## config.mk

```make
export PLATFORM = ihp-sg13g2
export DESIGN_NAME = game_clock_controller
export DESIGN_NICKNAME = d
export VERILOG_FILES = /design/src/rtl/game_clock_controller.sv
export SDC_FILE = /design/constraint.sdc
export NUM_CORES = 1
export LEC_CHECK = 0
export BUFFER_PORTS_ARGS = -buffer_cell sg13g2_buf_2
export CORE_AREA = 18 18 95 98
export DETAILED_ROUTE_END_ITERATION = 8
export DIE_AREA = 0 0 113 116
export HOLD_SLACK_MARGIN = 0.05
export PLACE_DENSITY = 0.64
export SLEW_MARGIN = 20
export SYNTH_ARGS = -nofsm -noshare
export SYNTH_HDL_FRONTEND = slang
export SYNTH_SLANG_ARGS = --single-unit
```

## constraint.sdc

```tcl
create_clock -name clock_in -period 1.1 [get_ports clock_in]
set_input_delay 0.11 -clock clock_in [delete_from_list [all_inputs] [get_ports clock_in]]
set_output_delay 0.11 -clock clock_in [all_outputs]
set_load 0.005 [all_outputs]
```

## src/rtl/game_clock_controller.sv

```systemverilog
// Game clock sequencer: MM:SS countdown, period counter, shot clock.
// Ports: clock_in/reset_n, tick_in, start_pause, shot_reset, next_period
//   in; minutes/seconds/shot/period counts and run/end/expire/over flags
//   out. Shot clock logic is present only when SHOT_CLOCK_EN is defined.
module game_clock_controller #(
  parameter int PERIOD_MIN  = 10,
  parameter int NUM_PERIODS = 4,
  parameter int SHOT_SEC    = 24
) (
  input  logic       clock_in,
  input  logic       reset_n,
  input  logic       tick_in,
  input  logic       start_pause,
  input  logic       shot_reset,
  input  logic       next_period,
  output logic [3:0] minutes_out,
  output logic [5:0] seconds_out,
  output logic [4:0] shot_out,
  output logic [2:0] period_out,
  output logic       running_out,
  output logic       period_end_out,
  output logic       shot_expired_out,
  output logic       game_over_out
);

`ifdef SHOT_CLOCK_EN
  localparam bit ShotEn = 1'b1;
`else
  localparam bit ShotEn = 1'b0;
`endif

  localparam logic [3:0] MinInit  = 4'(PERIOD_MIN);
  localparam logic [4:0] ShotInit = ShotEn ? 5'(SHOT_SEC) : 5'd0;
  localparam logic [2:0] LastPer  = 3'(NUM_PERIODS);

  typedef enum logic [2:0] {
    IDLE, RUN, PAUSE, PEND, OVER
  } state_t;

  state_t     state_q, state_n;
  logic [3:0] min_q, min_n;
  logic [5:0] sec_q, sec_n;
  logic [4:0] shot_q, shot_n;
  logic [2:0] per_q, per_n;
  logic       pe_q, pe_n;
  logic       se_q, se_n;
  logic       run_q, over_q;
  logic       shot_block, shot_rl;

  // An expired shot clock locks out start until it is reloaded.
  assign shot_block = ShotEn && (shot_q == 5'd0);
  assign shot_rl    = ShotEn && shot_reset;

  always_comb begin
    state_n = state_q;
    min_n   = min_q;
    sec_n   = sec_q;
    shot_n  = shot_q;
    per_n   = per_q;
    pe_n    = 1'b0;
    se_n    = 1'b0;
    unique case (state_q)
      IDLE: begin
        if (shot_rl) shot_n = ShotInit;
        if (start_pause && !shot_block)
          state_n = RUN;
      end
      RUN: begin
        // Reload beats the tick for the shot clock only.
        if (shot_rl) begin
          shot_n = ShotInit;
        end else if (tick_in && ShotEn
                     && shot_q != 5'd0) begin
          shot_n = shot_q - 5'd1;
          se_n   = (shot_q == 5'd1);
        end
        if (tick_in) begin
          if (sec_q != 6'd0) begin
            sec_n = sec_q - 6'd1;
          end else if (min_q != 4'd0) begin
            min_n = min_q - 4'd1;
            sec_n = 6'd59;
          end
        end
        // Period end outranks the shot auto-pause.
        if (tick_in && min_n == 4'd0
            && sec_n == 6'd0) begin
          pe_n    = 1'b1;
          state_n = (per_q < LastPer) ? PEND : OVER;
        end else if (se_n || start_pause) begin
          state_n = PAUSE;
        end
      end
      PAUSE: begin
        if (shot_rl) shot_n = ShotInit;
        if (start_pause && !shot_block)
          state_n = RUN;
      end
      PEND: begin
        if (next_period) begin
          per_n   = per_q + 3'd1;
          min_n   = MinInit;
          sec_n   = 6'd0;
          shot_n  = ShotInit;
          state_n = IDLE;
        end
      end
      OVER: begin
        state_n = OVER;
      end
      default: state_n = IDLE;
    endcase
  end

  always_ff @(posedge clock_in or negedge reset_n) begin
    if (!reset_n) begin
      state_q <= IDLE;
      min_q   <= MinInit;
      sec_q   <= 6'd0;
      shot_q  <= ShotInit;
      per_q   <= 3'd1;
      pe_q    <= 1'b0;
      se_q    <= 1'b0;
      run_q   <= 1'b0;
      over_q  <= 1'b0;
    end else begin
      state_q <= state_n;
      min_q   <= min_n;
      sec_q   <= sec_n;
      shot_q  <= shot_n;
      per_q   <= per_n;
      pe_q    <= pe_n;
      se_q    <= se_n;
      run_q   <= (state_n == RUN);
      over_q  <= (state_n == OVER);
    end
  end

  assign minutes_out      = min_q;
  assign seconds_out      = sec_q;
  assign shot_out         = shot_q;
  assign period_out       = per_q;
  assign running_out      = run_q;
  assign period_end_out   = pe_q;
  assign shot_expired_out = se_q;
  assign game_over_out    = over_q;

endmodule
```

# Yosys cells after proc, flatten, opt, wreduce, memory -nomap -nowiden
# Index checks and enable logic that the tools add are counted.
# word_totals
out_inout_bits	22
n_memories	0
regBits	19
latch_bits	0
ramBits	0
input_bits	6
rom_bits	0
wordCells	49
# op_classes
n_mux	20
n_addsub	3
bitwise_logic	0
n_eq_ne	7
n_lt_le_gt_ge	1
n_div	0
multipliers	0
reduce_logical	11
shifts	0
# op_table
op	count
2-to-1 mux 6 bit	5
2-to-1 mux 4 bit	5
2-to-1 mux 3 bit	5
one-hot mux 3 bit (4 select lines)	1
one-hot mux 6 bit (2 select lines)	1
one-hot mux 4 bit (2 select lines)	1
== test 3 x 1 -> 1 bit (second input constant)	2
== test 3 x 2 -> 1 bit (second input constant)	2
== test 3 bit (second input constant)	2
logical NOT 6 bit	1
nonzero test 6 bit	1
subtractor 6 x 1 -> 6 bit (second input constant)	1
logical NOT 4 bit	1
AND reduction 2 bit	2
nonzero test 4 bit	1
subtractor 4 x 1 -> 4 bit (second input constant)	1
adder 3 x 1 -> 3 bit (second input constant)	1
logical NOT 3 bit	1
< comparator 3 bit (second input constant)	1
logical AND 1 bit	2
2-to-1 mux 1 bit	2
!= test 2 bit (second input constant)	1
nonzero test 2 bit	1
OR reduction 2 bit	1

# Depth between registers and ports, before layout
# Gate-level depths: netlist (run 1).
# logic_depth
depth_word	11
mapped_depth	6
mapped_depth_nobuf	6

# Least setup slack after synthesis (run 1)
# Ideal clock, no wire load.
# synth_path
path_type	register to register
startpoint	register sec_q[4], in the netlist seconds_out[4]
endpoint	register over_q, in the netlist game_over_out
synth_period_minus_slack_ns	1.156
path_stages_with_launch	7
arrival_time_ns	1.032
path_buffers	0
setup_slack_ns	-0.056
path_cell_list	dfrbpq_1 > or3_1 > nor4_1 > or4_1 > and4_2 > nand4_1 > a21oi_1
# synth_via
elab_chain_len	10
# synth_lines
element	line	text
start: declaration	42	logic [5:0] sec_q, sec_n;
start signal: assignment	129	sec_q <= sec_n;
parallel branches: the longest is 6 deep, another holds subtractor 6 x 1 -> 6 bit	n/a	
logical AND 1 bit *	87	&& sec_n == 6'd0) begin
2-to-1 mux 3 bit *	86	if (tick_in && min_n == 4'd0
one-hot mux 3 bit (4 select lines) *	62	unique case (state_q)
net state_n[2]	40	state_t state_q, state_n;
== test 3 bit *	135	over_q <= (state_n == OVER);
end signal: assignment	135	
end: declaration	47	logic run_q, over_q;
# Mark *: on every way through the listed nets, which the timed path passes. The select of a mux whose other input is x is not followed.
# A chain may end at the register's enable or synchronous reset.

# Worst setup path after layout (run 1)
# Same ends and word-level chain as after synthesis.

==> impl_results.md, run 1 <==
* CTS sink cnt at 18
* Setup CP Type: register to register
* Pleak at 204 nW
* Cell area after layout at 2700 um2
* Die Area at 13100 um2
* Worst setup SP type: register
* Congestion Overflow GR at 0
* Max-slew headroom at the worst pin at 0.910
* Hold_buf cts at 0
* Slew @ Worst Pin at 0.226 ns
* Mapped Avg Cell Area at 15.0 um2
* Maximum clock rate at 0.883 GHz
* Global routing's busiest layer: Metal2
* Cell taking the most area after synthesis: dfrbpq_1
* Worst skew pair latency at 0.19 ns
* Worst setup margin at -0.0328 ns
* Hpwl dp at 3570 um
* GR Util All Layers at 0.0520
* Top FF cell, synth: dfrbpq_1
* Metal2 Use GR at 0.139
* Placed Cells at 190
* Tap cells at 0
* Residual DRC count at 0
* GR Util Metal3 at 0.0722
* Initial antenna violation count at 0
* Seq. cell area at 894 um2
* Vias in the first global route at 1168
* Max FO, Critical Path at 4
* Post-Place Cell Area at 2490 um2
* Reg clk slew, reported paths at 0.04 ns
* First-pass GRT wire length at 7390 um
* Metal4 Use GR at 0.00352
* Crit path largest cell delay at 0.20 ns
* Failing checks: setup timing
* Sum Neg Setup Slack at -0.0648 ns
* Wire length per cell at 22.2 um
* Top-count cell post-synth: dfrbpq_1
* Post-synthesis cell type count at 30
* Crit-path cells: or3_1 > nor4_2 > or4_1 > and4_2 > nand4_1 > a21oi_1
* Nets at 212
* Top cells by area, synth: dfrbpq_1, nand2_1, a21oi_1, o21ai_1, a21o_1
* Fraction of layout cells with a size suffix above 1 at 0.280
* Core ar. at 5770 um2
* Pre-CTS setup slack at -0.0485 ns
* Final period util at 1.03
* Max-fanout violation count at 0
* Synth warnings at 1
* Remaining antenna violation count at 0
* Final Skew at 0.00598 ns
* Register area share after synthesis at 0.443
* Req. time, crit path at 1.17 ns
* Pint at 2.07 mW
* Post-Syn Instances at 133
* Num CTS Buffers at 5
* Worst Path Arrival at 1.20 ns
* Initial drt markers at 146
* Drt total wl at 4600 um
* Sw frac at 0.334
* CTS tree: built
* # port buffers at 20
* RSZ-0062 raised after global routing: yes
* Final hold vios at 0
* # fillers at 357
* Chip width at 113 um
* Clock share of power at 0.111
* Status: finished, violations left
* Worst setup EP type: register
* Peak supply drop at 10.8 mV
* Pin count of the biggest net entering global routing at 9
* Mapped cell area at 1990 um2
* Clk root buf: buf_4
* Area occupied by multi-input gates at 1050 um2
* Fin cells at 207
* Die Y at 116 um
* Max-slew violations at 0
* Clk buf depth at 2
* Initial DRT Pass Iterations at 4
* Vias per std cell at 5.72
* Critical path's slowest cell: dfrbpq_2
* Initial Utilization at 0.345
* Synth top area share at 0.443
* Antenna cells at 0
* Total number of vias at 1184
* Row count at 20
* Sw Pwr at 1.04 mW
* Comb power frac at 0.450
* Number of synthesized register bits at 18
* Pwr dens at 1150 nW/um2
* Htree depth at 2
* Tmin final at 1.13 ns
* Max Cap Viol at 0
* Synth cell count leaders: dfrbpq_1, nand2_1, a21oi_1
* GPL Wtd Cong at 0.522
* Worst min-delay path category: primary input to register
* IO Pins at 28
* Final Setup Violations at 4
* Sequential group share of total power at 0.439
* Area growth, synth to finish at 35.6%
layout make-up:
class                   instances  share of cell area
clock inverters                 2             0.00403
multi-input cells              98               0.389
inverters                       9              0.0182
repair buffers                 68               0.211
tie cells                       6              0.0161
clock buffers                   6              0.0296
flip-flops and latches         18               0.332
metal layers:
layer	share of wire	routed length, um
Metal2	0.51	2370
Metal4	0.085	392
Metal3	0.40	1850
Metal5	0	0
worst max-delay path, delay by kind of cell (launching register included):
kind             cells  cell delay [ns]
AND/OR/NAND/NOR      5             0.74
flip-flops           1             0.20
AO/OA/AOI/OAI        1             0.08
kinds of logic (layout without fill, tap and decap cells):
| group | count (synthesis) | in the layout | synth area share |
|---|---|---|---|
| compound gates | 30 | 30 | 0.150 |
| xor+xnor | 4 | 4 | 0.0292 |
| buf+inv | 16 | 85 | 0.0501 |
| flops | 18 | 18 | 0.443 |
| other cells | 1 | 6 | 0.00365 |
| simple gates | 64 | 64 | 0.324 |
placed cells by master, fill, tap and decap left out, types with 2 or more instances in the layout:
cell type	Yosys	routed
buf_1	7	41
dfrbpq_1	18	11
nor2b_1	3	2
buf_4	0	7
o21ai_1	9	9
or2_1	2	2
xnor2_1	3	3
a22oi_1	5	5
nor2_2	0	2
tielo	1	6
inv_1	9	11
buf_2	0	25
nand3_1	3	3
nand2_2	0	2
or3_2	2	2
nand2b_1	7	7
nor2b_2	1	2
nor3_2	2	4
nor3_1	6	4
or3_1	2	2
dfrbpq_2	0	7
nor4_2	2	3
nand2_1	14	12
nand3b_1	2	2
nand4_1	4	4
a21o_1	5	5
nor2_1	7	5
a21oi_1	11	10
stage by stage:
step                      power (mW)  hold WS [ns]  utilization
final                           3.11         0.103        0.468
after CTS                       3.07        0.0919        0.454
after global placement          2.63         0.278        0.431
after global routing            3.35        0.0928        0.468
after floorplan                 2.06         0.207            -
after detailed placement        2.69         0.288        0.431
state kept, by name, indices dropped and copies added, names as in the netlist:
name / cells
seconds_out: 6
minutes_out: 4
period_out: 3
state_q: 2
game_over_out: 1
period_end_out: 1
running_out: 1
final timing paths:
check,from,end,slack [ns],depth (start not counted)
setup reg to reg,seconds_out[4],game_over_out,-0.03,6
hold / removal,start_pause,state_q[1],0.10,3
max in group asynchronous,reset_n,state_q[0],0.70,2
setup / recovery,seconds_out[4],game_over_out,-0.03,6
min in group asynchronous,reset_n,seconds_out[1],0.11,1
hold reg to reg,period_out[0],period_out[0],0.30,1
what timing repair did:
item | CTS | global route
pin swaps | 9 | 8
setup buffers | 4 | 7
resized for setup | 4 | 8
endpoints found under the setup margin | 5 | 10
power by group through the flow:
stage / clock network (mW) / logic [mW] / registers (mW)
2_1_floorplan: 0 / 0.652 / 1.40
3_3_place_gp: 0 / 1.27 / 1.36
3_5_place_dp: 0 / 1.32 / 1.37
4_1_cts: 0.358 / 1.34 / 1.37
5_1_grt: 0.383 / 1.57 / 1.39
6_report: 0.345 / 1.40 / 1.37
Note: power is estimated with default switching activity, not from simulation.
==> run 2: changes to the inputs <==
--- a/config.mk
+++ b/config.mk
@@ -5,10 +5,11 @@
 export SDC_FILE = /design/constraint.sdc
 export NUM_CORES = 1
 export LEC_CHECK = 0
+export ABC_AREA = 1
 export BUFFER_PORTS_ARGS = -buffer_cell sg13g2_buf_2
-export CORE_AREA = 18 18 95 98
+export CORE_AREA = 22 22 98 101
 export DETAILED_ROUTE_END_ITERATION = 8
-export DIE_AREA = 0 0 113 116
+export DIE_AREA = 0 0 120 123
 export HOLD_SLACK_MARGIN = 0.05
 export PLACE_DENSITY = 0.64
 export SLEW_MARGIN = 20
==> run 2 against run 1 <==
The flow still finishes with violations (setup timing). Non-clock buffer count increased by 7. Worst hold slack improved by 0.016 ns. First-iteration DRC count is 53% lower. Synthesized cell count up 11%. Sequential cell count is the same. Power shrank 59%. Register-to-register slack got worse by 0.14 ns. Critical endpoint is now state_q[0].
==> impl_results.md, run 2 <==
* Status: finished, violations left (unchanged)
* Failing checks: setup timing (unchanged)
* RSZ-0062 raised after global routing: yes (unchanged)
* Pin count of the biggest net entering global routing at 9 (unchanged)
* Metal2 Use GR at 0.110 (was 0.139)
* Slew @ Worst Pin at 0.251 ns (was 0.226 ns)
* Chip width at 120 um (was 113 um)
* Drt total wl at 4270 um (was 4600 um)
* Max-fanout violation count at 0 (unchanged)
* Top-count cell post-synth: nand2_1 (was dfrbpq_1)
* Final hold vios at 0 (unchanged)
* Tmin final at 1.28 ns (was 1.13 ns)
* Synth top area share at 0.451 (was 0.443)
* Num CTS Buffers at 5 (unchanged)
* Pwr dens at 484 nW/um2 (was 1150 nW/um2)
* Pleak at 203 nW (was 204 nW)
* CTS sink cnt at 18 (unchanged)
* Htree depth at 2 (unchanged)
* Worst setup SP type: register (unchanged)
* WHS at 0.119 ns (was 0.103 ns)
* Hpwl dp at 3400 um (was 3570 um)
* Mapped Avg Cell Area at 13.2 um2 (was 15.0 um2)
* Worst setup margin at -0.176 ns (was -0.0328 ns)
* Initial DRT Pass Iterations at 4 (unchanged)
* Nets at 234 (was 212)
* Register area share after synthesis at 0.451 (was 0.443)
* Critical path's slowest cell: dfrbpq_2 (unchanged)
* Row count at 20 (unchanged)
* Commonest non-fill, non-tap cells in the layout: buf_1, nand2_1, buf_2, inv_1, nand3_1 (was buf_1, buf_2, nand2_1, inv_1, dfrbpq_1)
* # port buffers at 20 (unchanged)
* Die Area at 14800 um2 (was 13100 um2)
* Placed Cells at 210 (was 190)
* Initial drt markers at 69 (was 146)
* Antenna cells at 0 (unchanged)
* Final Skew at 0.00689 ns (was 0.00598 ns)
* Initial antenna violation count at 0 (unchanged)
* Worst setup EP type: register (unchanged)
* GR Util Metal3 at 0.0619 (was 0.0722)
* Max-slew headroom at the worst pin at 0.900 (was 0.910)
* Vias per std cell at 4.88 (was 5.72)
* Residual DRC count at 0 (unchanged)
* FF-to-FF Start: seconds_out[0] (was seconds_out[4])
* Max reg flops at 6 (unchanged)
* Final period util at 1.16 (was 1.03)
* CP delay by family, top: simple AND/OR/NAND/NOR gates (unchanged)
* Cell taking the most area after synthesis: dfrbpq_1 (unchanged)
* Clk root buf: buf_4 (unchanged)
* Number of buffers and inverters on the critical path at 2 (was 0)
* Crit path largest cell delay at 0.20 ns (about the same)
* GPL Wtd Cong at 0.491 (was 0.522)
* Congestion Overflow GR at 0 (unchanged)
* Reg clk slew, reported paths at 0.04 ns (about the same)
* Final Setup Violations at 8 (was 4)
* Peak supply drop at 3.07 mV (was 10.8 mV)
* Reg-to-reg slack, setup at -0.18 ns (was -0.03 ns)
* Worst Path Arrival at 1.35 ns (was 1.20 ns)
* Remaining antenna violation count at 0 (unchanged)
* Post-Syn Instances at 148 (was 133)
* Fraction of layout cells with a size suffix above 1 at 0.245 (was 0.280)
* Die Y at 123 um (was 116 um)
* Post-synthesis cell type count at 21 (was 30)
* Clk buf depth at 2 (unchanged)
* Most common cell after layout, fill and taps aside: buf_1 (unchanged)
* GR Util All Layers at 0.0417 (was 0.0520)
* Area growth, synth to finish at 36.4% (was 35.6%)
* Max Cap Viol at 0 (unchanged)
* Synth cell count leaders: nand2_1, inv_1, dfrbpq_1 (was dfrbpq_1, nand2_1, a21oi_1)
* Top cells by area, synth: dfrbpq_1, nand2_1, nand3_1, inv_1, o21ai_1 (was dfrbpq_1, nand2_1, a21oi_1, o21ai_1, a21o_1)
* Tap cells at 0 (unchanged)
* Metal4 Use GR at 0 (was 0.00352)
* Vias in the first global route at 1068 (was 1168)
* Core ar. at 5730 um2 (was 5770 um2)
* Worst skew pair latency at 0.19 ns (about the same)
* Fin cells at 229 (was 207)
* IO Pins at 28 (unchanged)
* Wire length per cell at 18.6 um (was 22.2 um)
* Max FO, Critical Path at 4 (unchanged)
* Setup CP Type: register to register (unchanged)
* Max-slew violations at 0 (unchanged)
* Mapped cell area at 1960 um2 (was 1990 um2)
* Number of synthesized register bits at 18 (unchanged)
* Maximum clock rate at 0.784 GHz (was 0.883 GHz)
* First-pass GRT wire length at 6570 um (was 7390 um)
* Total number of vias at 1118 (was 1184)
* Synth warnings at 1 (unchanged)
* Worst min-delay path category: primary input to asynchronous set/reset pin (was primary input to register)
* Req. time, crit path at 1.17 ns (about the same)
* CTS tree: built (unchanged)
* Top FF cell, synth: dfrbpq_1 (unchanged)
* Hold_buf cts at 0 (unchanged)
* Worst Setup SP: seconds_out[0] (was seconds_out[4])
* Crit-path cells: nor2_2 > nand2_2 > buf_1 > xnor2_1 > nand2_2 > nand3_1 > nor2_2 > nand3_1 > nand2_1 > nor2b_1 > nor2b_2 > inv_1 (was or3_1 > nor4_2 > or4_1 > and4_2 > nand4_1 > a21oi_1)
* Initial Utilization at 0.341 (was 0.345)
* Global routing's busiest layer: Metal2 (unchanged)
==> run 2: changes by cell type after synthesis, moves of 3 or more <==
cell / delta
o21ai_1: +3
nor2_1: +4
nand2b_1: -4
nand4_1: -4
a22oi_1: -3
nor2b_2: +3
nand2_1: +19
inv_1: +11
nor3_1: -5
a21o_1: -4
nand3_1: +13
nor2_2: +6
a21oi_1: -7
==> run 2: cells by family after synthesis <==
kind of cell    Yosys count  share of synthesized area
xor+xnor                  4                     0.0297
simple gates             78                      0.337
buf+inv                  28                     0.0872
flops                    18                      0.451
compound gates           19                     0.0918
other cells               1                    0.00371
==> run 2: final cells by class <==
class / count / area [um2]
fill: 362 / 3070
multi-input combinational: 101 / 936
sequential: 18 / 887
timing repair buffer: 75 / 588
inverter: 21 / 122
clock buffer: 6 / 79.8
tie: 6 / 43.5
clock inverter: 2 / 10.9
==> run 2: worst paths after layout <==
check                      depth (start not counted)             end
hold / removal                                     1  seconds_out[2]
setup reg to reg                                  12      state_q[0]
min in group clock_in                              3   period_out[0]
hold reg to reg                                    1   period_out[1]
max in group asynchronous                          2  seconds_out[4]
setup / recovery                                  12      state_q[0]
==> run 2: metal layers <==
metal   share of wire  wire, um
Metal5              0         0
Metal4          0.039       165
Metal3           0.40      1700
Metal2           0.56      2400
==> run 2: stage by stage <==
stage / setup TNS [ns] / utilization / area (um2) / power [mW] / setup WS [ns]
after floorplan: -0.136 / - / 2010 / 0.921 / -0.0602
after global placement: -0.872 / 0.429 / 2460 / 0.949 / -0.171
after detailed placement: -0.884 / 0.429 / 2460 / 0.948 / -0.178
after CTS: -0.641 / 0.454 / 2610 / 1.29 / -0.156
after global routing: -2.18 / 0.465 / 2670 / 1.33 / -0.304
final: -1.01 / 0.465 / 2670 / 1.29 / -0.176
==> run 2: what timing repair did <==
| action | in CTS | in global routing |
|---|---|---|
| setup buffers | 9 | 6 |
| hold endpoints to repair | 0 | 0 |
| endpoints found under the setup margin | 8 | 12 |
| pin swaps | 9 | 13 |
| gates resized for setup | 3 | 8 |
==> run 2: report_power, final <==
part / switching, mW / internal, mW
clock: 0.160 / 0.183
sequential: 0 / 0.878
combinational: 0.0408 / 0.0293
==> run 3: changes to the inputs <==
--- a/config.mk
+++ b/config.mk
@@ -11,7 +11,7 @@
 export DETAILED_ROUTE_END_ITERATION = 8
 export DIE_AREA = 0 0 120 123
 export HOLD_SLACK_MARGIN = 0.05
-export PLACE_DENSITY = 0.64
+export PLACE_DENSITY = 0.62
 export SLEW_MARGIN = 20
 export SYNTH_ARGS = -nofsm -noshare
 export SYNTH_HDL_FRONTEND = slang
==> constraint.sdc (replaced) <==
create_clock -name clock_in -period 1.5 [get_ports clock_in]
set_input_delay 0.15 -clock clock_in [delete_from_list [all_inputs] [get_ports clock_in]]
set_output_delay 0.15 -clock clock_in [all_outputs]
set_load 0.005 [all_outputs]
==> run 3 against run 2 <==
The flow now finishes without violations. Design area shrank 15%. Maximum frequency shrank 6.1%. Sequential power shrank 27%. Power shrank 28%. Routed wire length shrank 11%. Largest cell class unchanged.
==> impl_results.md, run 3 (synthesized netlist as in run 2, its figures left out) <==
* Pleak at 221 nW (was 203 nW)
* Initial DRT Pass Iterations at 4 (unchanged)
* Reg clk slew, reported paths at 0.04 ns (about the same)
* Max-slew violations at 0 (unchanged)
* GR Util All Layers at 0.0381 (was 0.0417)
* Tmin final at 1.36 ns (was 1.28 ns)
* Reg-to-reg slack, setup at 0.14 ns (was -0.18 ns)
* Final Skew at 0.00620 ns (was 0.00689 ns)
* CP delay by family, top: simple AND/OR/NAND/NOR gates (unchanged)
* R2r endpoint: running_out (was state_q[0])
* Nets at 186 (was 234)
* R2R depth at 12 (unchanged)
* Chip width at 120 um (unchanged)
* Drt total wl at 3780 um (was 4270 um)
* Core ar. at 5730 um2 (unchanged)
* Critical path's slowest cell: dfrbpq_1 (was dfrbpq_2)
* Slew @ Worst Pin at 0.242 ns (was 0.251 ns)
* Peak supply drop at 4.08 mV (was 3.07 mV)
* Max-slew headroom at the worst pin at 0.904 (was 0.900)
* Vias per std cell at 5.22 (was 4.88)
* Number of buffers and inverters on the critical path at 1 (was 2)
* Worst min-delay path category: primary input to asynchronous set/reset pin (unchanged)
* Status: completed (was finished, violations left)
* Pin count of the biggest net entering global routing at 9 (unchanged)
* First-pass GRT wire length at 6040 um (was 6570 um)
* Clk buf depth at 2 (unchanged)
* Initial drt markers at 68 (was 69)
* Max reg flops at 6 (unchanged)
* Worst setup EP type: register (unchanged)
* # port buffers at 20 (unchanged)
* Worst setup SP type: register (unchanged)
* Remaining antenna violation count at 0 (unchanged)
* Req. time, crit path at 1.57 ns (was 1.17 ns)
* Most common cell after layout, fill and taps aside: nand2_1 (was buf_1)
* Initial antenna violation count at 0 (unchanged)
* RSZ-0062 raised after global routing: no (was yes)
* Max-fanout violation count at 0 (unchanged)
* Worst skew pair latency at 0.19 ns (about the same)
* Pwr Total at 0.927 mW (was 1.29 mW)
* Num CTS Buffers at 5 (unchanged)
* Residual DRC count at 0 (unchanged)
* Hold_buf cts at 0 (unchanged)
* Crit-path cells: nor2_2 > nand3_1 > nor2b_2 > inv_1 > nand2_1 > nand3_1 > nor2_2 > nand2_1 > nand2_1 > nor2b_1 > nor2b_2 > nor2_2 (was nor2_2 > nand2_2 > buf_1 > xnor2_1 > nand2_2 > nand3_1 > nor2_2 > nand3_1 > nand2_1 > nor2b_1 > nor2b_2 > inv_1)
* Wire length per cell at 21.0 um (was 18.6 um)
* GPL Wtd Cong at 0.504 (was 0.491)
* Hpwl dp at 3030 um (was 3400 um)
* Pwr dens at 411 nW/um2 (was 484 nW/um2)
* CTS tree: built (unchanged)
* Setup CP Type: register to register (unchanged)
* Htree depth at 2 (unchanged)
* Sum Neg Setup Slack at 0 ns (was -1.01 ns)
* Max FO, Critical Path at 5 (was 4)
* Vias in the first global route at 1017 (was 1068)
* Maximum clock rate at 0.736 GHz (was 0.784 GHz)
* Die Y at 123 um (unchanged)
* Antenna cells at 0 (unchanged)
* Final Setup Violations at 0 (was 8)
* CTS sink cnt at 18 (unchanged)
* Final core utilization at 0.394 (was 0.465)
* Final period util at 0.905 (was 1.16)
* Worst Path Arrival at 1.43 ns (was 1.35 ns)
* Commonest non-fill, non-tap cells in the layout: nand2_1, inv_1, buf_2, dfrbpq_1, nand3_1 (was buf_1, nand2_1, buf_2, inv_1, nand3_1)
* Fraction of layout cells with a size suffix above 1 at 0.211 (was 0.245)
* Max Cap Viol at 0 (unchanged)
* Tap cells at 0 (unchanged)
* Initial Utilization at 0.341 (unchanged)
* Area growth, synth to finish at 15.4% (was 36.4%)
* Total number of vias at 939 (was 1118)
* Congestion Overflow GR at 0 (unchanged)
* Die Area at 14800 um2 (unchanged)
* Clk root buf: buf_4 (unchanged)
* Final hold vios at 0 (unchanged)
* Row count at 20 (unchanged)
* IO Pins at 28 (unchanged)
* FF-to-FF Start: seconds_out[2] (was seconds_out[0])
* Crit path largest cell delay at 0.23 ns (was 0.20 ns)
run 3: how the worst max path moves through the flow:
stage                   startpoint           to  slack, ns  cells after the start
floorplan           seconds_out[2]  running_out       0.33                     12
global placement    seconds_out[2]  running_out       0.18                     12
detailed placement  seconds_out[2]  running_out       0.14                     12
CTS                 seconds_out[2]  running_out       0.11                     12
global route        seconds_out[0]  running_out      0.006                     13
finish              seconds_out[2]  running_out       0.14                     12
run 3: repair_timing:
| action | CTS | global route |
|---|---|---|
| setup endpoints to repair | 0 | 2 |
| resized for setup | 0 | 0 |
| setup buffers | 0 | 2 |
run 3: where the power goes:
part / switching [mW] / internal, mW
clock: 0.120 / 0.127
sequential: 0 / 0.643
combinational: 0.0247 / 0.0119
run 3: area by class of cell:
class / instances / area [um2]
fillers: 393 / 3480
multi-input cells: 101 / 896
flip-flops and latches: 18 / 882
repair buffers: 27 / 232
inverters: 21 / 120
clock buffers: 5 / 72.6
tie cells: 6 / 43.5
clock inverters: 2 / 10.9
run 3: per-stage QoR:
stage | hold WS (ns) | std cells | worst slack (ns) | instance area [um2]
2_1_floorplan | 0.247 | 153 | 0.328 | 1990
4_1_cts | 0.132 | 178 | 0.107 | 2240
3_3_place_gp | 0.278 | 171 | 0.178 | 2160
3_5_place_dp | 0.284 | 171 | 0.141 | 2160
5_1_grt | 0.127 | 180 | 0.00616 | 2260
6_report | 0.141 | 180 | 0.142 | 2260
run 3: metal layers:
| layer | up-vias | wire (um) | global-route usage |
|---|---|---|---|
| Metal2 | 393 | 1960 | 0.0888 |
| Metal1 | 534 | - | - |
| Metal4 | 0 | 31 | 0 |
| Metal5 | - | 0 | 0 |
| Metal3 | 12 | 1790 | 0.0658 |
run 3: worst reg2reg max path, delay by kind of cell, from the launching register on:
kind	cells	stage delay [ns]
flops	1	0.23
simple gates	11	0.97
buf+inv	1	0.06
